$ cat src/rtl/vilk_io_pkg.sv
// Shared I/O parameters for the DietVilk core and its output capture stage.
package vilk_io_pkg;

    localparam int VILK_DATA_W    = 16;
    localparam int VILK_OUT_DEPTH = 8;
    localparam int VILK_OUT_PTR_W = 3;

endpackage : vilk_io_pkg

$ cat src/rtl/vilk_sync_fifo.sv
// Single-clock FIFO with first-word-fall-through head and an occupancy counter.
// Full/empty come from the counter so pointer equality is never ambiguous.
module vilk_sync_fifo
    import vilk_io_pkg::*;
#(
    parameter int DATA_W = VILK_DATA_W,
    parameter int DEPTH  = VILK_OUT_DEPTH,
    parameter int PTR_W  = VILK_OUT_PTR_W
) (
    input  logic              CLK,
    input  logic              reset,
    input  logic              push,
    input  logic              pop,
    input  logic [DATA_W-1:0] wr_data,
    output logic [DATA_W-1:0] rd_data,
    output logic              full,
    output logic              empty,
    output logic [PTR_W:0]    count
);

    logic [DATA_W-1:0] mem_reg [DEPTH];
    logic [PTR_W-1:0]  wr_ptr_reg;
    logic [PTR_W-1:0]  rd_ptr_reg;
    logic [PTR_W:0]    count_reg;
    logic              push_ok;
    logic              pop_ok;

    assign full  = (count_reg == (PTR_W+1)'(DEPTH));
    assign empty = (count_reg == '0);
    assign count = count_reg;

    // A pop on an empty FIFO is void; a push into a full FIFO only lands
    // when a pop frees the head slot in the same cycle.
    assign pop_ok  = pop & ~empty;
    assign push_ok = push & (~full | pop_ok);

    // Head is read combinationally and forced to zero when nothing is stored.
    assign rd_data = empty ? '0 : mem_reg[rd_ptr_reg];

    // Storage write; contents are don't-care after reset so no reset here.
    always_ff @(posedge CLK) begin
        if (push_ok) begin
            mem_reg[wr_ptr_reg] <= wr_data;
        end
    end

    // Pointer and occupancy bookkeeping; pointers wrap naturally at DEPTH.
    always_ff @(posedge CLK) begin
        if (reset) begin
            wr_ptr_reg <= '0;
            rd_ptr_reg <= '0;
            count_reg  <= '0;
        end else begin
            if (push_ok) begin
                wr_ptr_reg <= wr_ptr_reg + PTR_W'(1);
            end
            if (pop_ok) begin
                rd_ptr_reg <= rd_ptr_reg + PTR_W'(1);
            end
            case ({push_ok, pop_ok})
                2'b10:   count_reg <= count_reg + (PTR_W+1)'(1);
                2'b01:   count_reg <= count_reg - (PTR_W+1)'(1);
                default: count_reg <= count_reg;
            endcase
        end
    end

endmodule : vilk_sync_fifo

$ cat src/rtl/vilk_out_capture.sv
// Captures every change on the core's outputValue bus into a FIFO and offers
// the captured values to a consumer over valid/ready. Drops are flagged stickily.
module vilk_out_capture
    import vilk_io_pkg::*;
#(
    parameter int DATA_W = VILK_DATA_W,
    parameter int DEPTH  = VILK_OUT_DEPTH,
    parameter int PTR_W  = VILK_OUT_PTR_W
) (
    input  logic              CLK,
    input  logic              reset,
    input  logic [DATA_W-1:0] outputValue,
    output logic [DATA_W-1:0] out_data,
    output logic              out_valid,
    input  logic              out_ready,
    output logic [PTR_W:0]    count,
    output logic              overflow
);

    logic [DATA_W-1:0] last_q_reg;
    logic              overflow_reg;
    logic              push;
    logic              pop;
    logic              drop;
    logic              fifo_full;
    logic              fifo_empty;

    // A capture happens whenever the bus differs from the previous cycle's value.
    // last_q resets to zero, so a zero held out of reset is never captured.
    assign push = (outputValue != last_q_reg);
    assign pop  = out_valid & out_ready;
    assign drop = push & fifo_full & ~pop;

    assign out_valid = ~fifo_empty;
    assign overflow  = overflow_reg;

    vilk_sync_fifo #(
        .DATA_W (DATA_W),
        .DEPTH  (DEPTH),
        .PTR_W  (PTR_W)
    ) u_fifo (
        .CLK     (CLK),
        .reset   (reset),
        .push    (push),
        .pop     (pop),
        .wr_data (outputValue),
        .rd_data (out_data),
        .full    (fifo_full),
        .empty   (fifo_empty),
        .count   (count)
    );

    // Track the previously seen bus value for change detection.
    always_ff @(posedge CLK) begin
        if (reset) begin
            last_q_reg <= '0;
        end else begin
            last_q_reg <= outputValue;
        end
    end

    // Sticky drop flag, cleared only by reset.
    always_ff @(posedge CLK) begin
        if (reset) begin
            overflow_reg <= 1'b0;
        end else if (drop) begin
            overflow_reg <= 1'b1;
        end
    end

endmodule : vilk_out_capture

$ cat config.mk
export PLATFORM = asap7
export DESIGN_NAME = vilk_out_capture
export DESIGN_NICKNAME = d
export VERILOG_FILES = /design/src/rtl/vilk_io_pkg.sv /design/src/rtl/vilk_sync_fifo.sv /design/src/rtl/vilk_out_capture.sv
export SDC_FILE = /design/constraint.sdc
export NUM_CORES = 1
export LEC_CHECK = 0
export ABC_AREA = 1
export ABC_CLOCK_PERIOD_IN_PS = 372
export BUFFER_PORTS_ARGS = -buffer_cell BUFx2_ASAP7_75t_R
export CORE_ASPECT_RATIO = 0.9
export CORE_UTILIZATION = 61
export CORNER = TC
export DETAILED_ROUTE_END_ITERATION = 10
export GPL_TIMING_DRIVEN = 0
export MAX_ROUTING_LAYER = M5
export PLACE_DENSITY = 0.87
export SETUP_SLACK_MARGIN = 5.0
export SYNTH_ARGS = -nofsm -noshare
export SYNTH_HDL_FRONTEND = slang
export SYNTH_SLANG_ARGS = --single-unit
export TNS_END_PERCENT = 30
$ cat constraint.sdc
# times in ps, capacitances in fF
create_clock -name CLK -period 372 [get_ports CLK]
set_clock_uncertainty 20 [all_clocks]
set_input_delay 37.2 -clock CLK [delete_from_list [all_inputs] [get_ports CLK]]
set_output_delay 37.2 -clock CLK [all_outputs]
set_load 2 [all_outputs]
==> results.json, run 1 <==
{
  "syn_avg_cell_area_sq_um": 0.1327,
  "io_pins": 41,
  "nNetsFinal": 929,
  "required_ps": 315,
  "ys_types": 26,
  "yosysWarningCount": 1,
  "hold_viol": 0,
  "via_per_inst": 7.434,
  "crit_slowest_cell": "DFFHQNx1",
  "cts_max_level": 4,
  "antenna_left": 0,
  "first_iter_violations": 220,
  "route.vias.total": 7538,
  "hold_start": "outputValue[14]",
  "finalPower_uw": 1884,
  "layout_commonest_cell": "DFFHQNx1",
  "min_period_ps": 384.7,
  "cpPeakStageDelay_ps": 65,
  "io_buffers": 38,
  "syn_area_sq_um": 108.0,
  "rsz0062_at_grt": "true",
  "wl_m3_mm": 1.153,
  "wl_mm": 2.339,
  "die_h_microns": 14.62,
  "finalWorstSetupSlack_ps": -12.71,
  "synth-main-ff-cell": "DFFHQNx1",
  "root_buffer": "BUFx4",
  "wire_per_inst_microns": 2.307,
  "place_area_sq_um": 113.4,
  "crit_fanout": 10,
  "drive_gt1_share_pct": 40.02,
  "endpoint_kind": "output port",
  "p_leak_uw": 0.1143,
  "crit_type": "reg2out",
  "worst_r2r_endpoint": "u_fifo.mem_reg[1][15]",
  "slew_headroom_pct": 75.63,
  "drc": 0,
  "peakVddDrop_mv": 4.854,
  "overflow": 0,
  "clkTransAtPathRegs_ps": 18,
  "largest_register_ffs": 128,
  "cts_tree": "done",
  "path_delay_family": "compound AO/OA/AOI/OAI gates",
  "worst_slew_pin_slew_ps": 78.00,
  "place.gp.congestion": 0.6473,
  "synth_cells": 814,
  "wl_m2_microns": 869,
  "max_clock_freq_mhz": 2599,
  "setup_viol": 16,
  "synth.yosys.seq_area_share_pct": 42.66,
  "hold_path_class": "in2reg",
  "antenna-diode-count": 0,
  "period_share_pct": 103.4,
  "post-place-cells": 944,
  "syn_to_final_growth_pct": 14.80,
  "cp.arrival_ps": 328,
  "most-common-layout-cells": "DFFHQNx1 (158), NAND2x1 (150), AO21x1 (133)",
  "grt_pass1_wl_mm": 3.576,
  "die_w_microns": 16.03,
  "pwr_density_cell_nw_per_um2": 15200,
  "cp_num_buf_inv": 3,
  "firstDrtPassIters": 4,
  "r2r-start": "u_fifo.count[2]",
  "rows": 46,
  "rrSetupSlack_ps": 18,
  "dr_wl_m4_microns": 266,
  "outcome": "finished with violations",
  "start_util_pct": 62.17,
  "syn_nets": 834,
  "clk_latency_ps": 87,
  "critPathLaunchType": "flop",
  "layoutNonFillerInstCount": 1014,
  "grt_max_degree": 17,
  "clock_sinks": 158,
  "dieArea_sq_um": 234.3,
  "cts_buffer_depth": 2,
  "violations": "setup timing",
  "maxCapViolCount": 0,
  "async_reset_ff_share_pct": 0,
  "path_depth": 7,
  "dp_hpwl_mm": 1.569,
  "final_area_sq_um": 124.0,
  "grt_usage_pct": 15.96,
  "r2r_cells": 9,
  "grt_pass1_vias": 6913,
  "cp_cell_sequence": "BUFx6f -> BUFx3 -> AO21x1 -> AO21x1 -> AO32x1 -> NOR2x1 -> BUFx3",
  "numCtsBuffers": 17,
  "endpoint": "out_data[4]",
  "ys_ff_latch": 158,
  "core_area_sq_um": 173.7,
  "finalMaxSlewViolations": 0
}
==> tightest hold or removal path: cells and delay by family <==
family                 cells  cell delay, ps
buffers and inverters      3              61
AND/OR/NAND/NOR            1              27
==> metal layers <==
layer	GRT usage (%)	share of wire [%]
M2	27.98	37
M3	25.07	49
M4	3.665	11
M5	2.898	2.1
M6	-	0
M7	-	0
==> worst min path at each step <==
stage	to	cells past startpoint
finish	last_q_reg[14]	4
global route	last_q_reg[14]	4
CTS	u_fifo.count[1]	6
detailed placement	u_fifo.count[0]	2
global placement	u_fifo.count[0]	2
floorplan	u_fifo.count[0]	1
==> final cells by class <==
| cell class | count | area (sq um) |
|---|---|---|
| inverters | 20 | 0.9477 |
| flip-flops and latches | 158 | 46.07 |
| clock buffers | 26 | 5.642 |
| multi-input cells | 570 | 55.67 |
| fillers | 833 | 49.73 |
| plain buffers | 65 | 6.240 |
| repair buffers | 77 | 6.109 |
| clock inverters | 6 | 0.6124 |
| well taps | 92 | 2.683 |
==> metrics by stage <==
step / setup TNS (ps) / util, % / setup WS, ps / hold slack (ps)
floorplan: 0 / - / 23.50 / 11.91
global placement: 0 / 65.31 / 7.736 / 33.12
detailed placement: 0 / 65.31 / 4.084 / 33.80
CTS: -96.84 / 70.78 / -8.537 / 4.261
global route: -267.5 / 71.37 / -19.44 / 2.536
finish: -128.7 / 71.37 / -12.71 / 4.834
==> timing repair <==
item	CTS	global route
setup endpoints to repair	16	86
pin swaps	4	3
hold endpoints to repair	127	0
gates resized for setup	36	16
setup buffers	7	6
hold buffers	24	0
cloned	2	0
==> power breakdown <==
group | internal [uW] | switching, uW
clock | 326 | 205
combinational | 316 | 236
sequential | 713 | 88.3
==> synthesized netlist by cell type (2+ instances only) <==
cell,number,share of area (%)
BUFx6f,6,0.81
AO32x1,16,1.7
BUFx2,47,3.2
XOR2x1,2,0.32
XOR2x2,14,2.1
AND2x2,21,1.7
NAND2x1,151,12
XNOR2x2,14,2.1
INVx1,19,0.77
NAND2x2,6,0.81
NOR2x2,2,0.27
AOI21x1,6,0.65
DFFHQNx1,158,43
OA21x2,130,12
BUFx4f,5,0.54
OR3x1,4,0.32
AO21x1,133,11
BUFx3,8,0.65
NOR2x1,38,3.1
OAI21x1,5,0.54
AND3x1,24,1.9
==> cell families (layout without fill, tap and decap cells) <==
group,after synthesis,after routing,synth area share (%)
xor+xnor,30,30,4.482
fa+ha+maj,1,1,0.1890
compound gates,290,290,25.98
buf+inv,86,194,5.994
simple gates,249,249,20.70
flops,158,158,42.66
Power figures use the tool's default switching activity.
==> run 2: changes to the inputs <==
--- a/config.mk
+++ b/config.mk
@@ -15,6 +15,7 @@
 export GPL_TIMING_DRIVEN = 0
 export MAX_ROUTING_LAYER = M5
 export PLACE_DENSITY = 0.87
+export RECOVER_POWER = 100
 export SETUP_SLACK_MARGIN = 5.0
 export SYNTH_ARGS = -nofsm -noshare
 export SYNTH_HDL_FRONTEND = slang
==> results.json, run 2 (synthesized netlist as in run 1, its figures left out) <==
{
  "dp_hpwl_mm": 1.569,
  "crit_fanout": 10,
  "drc": 0,
  "crit_slowest_cell": "DFFHQNx1",
  "route.vias.total": 7502,
  "nNetsFinal": 929,
  "finalPower_uw": 1882,
  "wl_mm": 2.339,
  "most-common-layout-cells": "DFFHQNx1 (158), NAND2x1 (150), AO21x1 (133)",
  "io_pins": 41,
  "fin_hold_ws_ps": 4.459,
  "wire_per_inst_microns": 2.307,
  "place.gp.congestion": 0.6473,
  "first_iter_violations": 189,
  "wl_m3_mm": 1.157,
  "cp_cell_sequence": "BUFx6f -> BUFx3 -> AO21x1 -> AO21x1 -> AO32x1 -> NOR2x1 -> BUFx3",
  "clkTransAtPathRegs_ps": 18,
  "finalMaxSlewViolations": 0,
  "cpPeakStageDelay_ps": 65,
  "worst_slew_pin_slew_ps": 78.46,
  "finalWorstSetupSlack_ps": -11.76,
  "required_ps": 315,
  "clock_sinks": 158,
  "io_buffers": 38,
  "start_util_pct": 62.17,
  "setup_viol": 27,
  "power.internal_uw": 1352,
  "grt_pass1_wl_mm": 3.576,
  "crit_type": "reg2out",
  "numCtsBuffers": 17,
  "slew_headroom_pct": 75.48,
  "firstDrtPassIters": 4,
  "via_per_inst": 7.398,
  "p_sw_uw": 529.4,
  "grt_usage_pct": 15.96,
  "pwr_density_cell_nw_per_um2": 15230,
  "endpoint_kind": "output port",
  "cts_buffer_depth": 2,
  "finalSetupTns_ps": -135.0,
  "root_buffer": "BUFx4",
  "hold_viol": 0,
  "grt_pass1_vias": 6913,
  "overflow": 0,
  "peakVddDrop_mv": 4.855,
  "power_frac_seq_pct": 42.6,
  "antenna-diode-count": 0,
  "antenna_left": 0,
  "netSwitchingFraction_pct": 28.13,
  "power_frac_comb_pct": 29.2,
  "outcome": "finished with violations",
  "max_clock_freq_mhz": 2606,
  "num-fill-cells": 842,
  "cts_max_level": 4,
  "period_share_pct": 103.2,
  "rows": 46,
  "dieArea_sq_um": 234.3,
  "die_h_microns": 14.62,
  "wl_m2_microns": 850,
  "drive_gt1_share_pct": 39.70,
  "violations": "setup timing",
  "syn_to_final_growth_pct": 14.42,
  "layout_commonest_cell": "DFFHQNx1",
  "grt_max_degree": 17,
  "cts_tree": "done",
  "rrSetupSlack_ps": -3,
  "maxCapViolCount": 0,
  "hold_path_class": "in2reg",
  "pre_cts_ws_ps": 4.084,
  "final_area_sq_um": 123.6,
  "rsz0062_at_grt": "true",
  "dr_wl_m4_microns": 280,
  "p_clk_share_pct": 28.2,
  "place_area_sq_um": 113.4,
  "cp.arrival_ps": 327,
  "largest_register_ffs": 128,
  "core_area_sq_um": 173.7,
  "clk_latency_ps": 87,
  "critPathLaunchType": "flop",
  "min_period_ps": 383.8,
  "die_w_microns": 16.03,
  "p_leak_uw": 0.1134
}
## run 2: layer usage
layer | global-route usage, % | part of all wire [%] | vias to the layer above
M1 | - | - | 2905
M2 | 27.98 | 36 | 4070
M3 | 25.07 | 49 | 481
M4 | 3.665 | 12 | 46
M5 | 2.898 | 2.2 | 0
M6 | - | 0 | 0
M7 | - | 0 | -
## run 2: cell type report
type	count	area, sq um	area share [%]
Multi-Input combinational cell	570	55.48	44.90
Timing Repair Buffer	77	6.094	4.932
Buffer	65	6.036	4.885
Clock buffer	26	5.642	4.566
Tap cell	92	2.683	2.171
Inverter	20	0.9477	0.7670
Clock inverter	6	0.6124	0.4956
Sequential cell	158	46.07	37.29
## run 2: power by group through the flow
| stage | clock network [uW] | logic, uW | registers [uW] |
|---|---|---|---|
| after floorplan | 0 | 444 | 805 |
| after global placement | 0 | 513 | 814 |
| final | 531 | 550 | 801 |
| after CTS | 530 | 543 | 800 |
| after detailed placement | 0 | 519 | 815 |
| after global routing | 545 | 572 | 807 |
## run 2: timing repair
item                                    CTS  global route
hold buffers                             24             0
endpoints found under the hold margin   127             0
gates cloned                              2             0
pin swaps                                 4             3
setup buffers                             7             6
endpoints found under the setup margin   16            86
resized for setup                        36            16
## run 2: final timing paths
check	startpoint	to	depth (start not counted)
worst max-delay path	flop	out_data[4]	7
worst min-delay path	outputValue[14]	last_q_reg[14]	4
worst max register to register	u_fifo.count[0]	u_fifo.mem_reg[1][10]	8
worst min register to register	u_fifo.mem_reg[4][15]	u_fifo.mem_reg[4][15]	2
## run 2: critical path, delay by kind of cell (launching register included)
| family | cells | cell delay [ps] |
|---|---|---|
| buffers and inverters | 3 | 78 |
| AO/OA/AOI/OAI | 3 | 79 |
| AND/OR/NAND/NOR | 1 | 17 |
| flip-flops | 1 | 65 |
## run 2: metrics by stage
stage,utilization [%],std cells
6_report,71.13,1014
4_1_cts,70.78,1009
3_5_place_dp,65.31,944
2_1_floorplan,-,814
3_3_place_gp,65.31,944
5_1_grt,71.13,1014
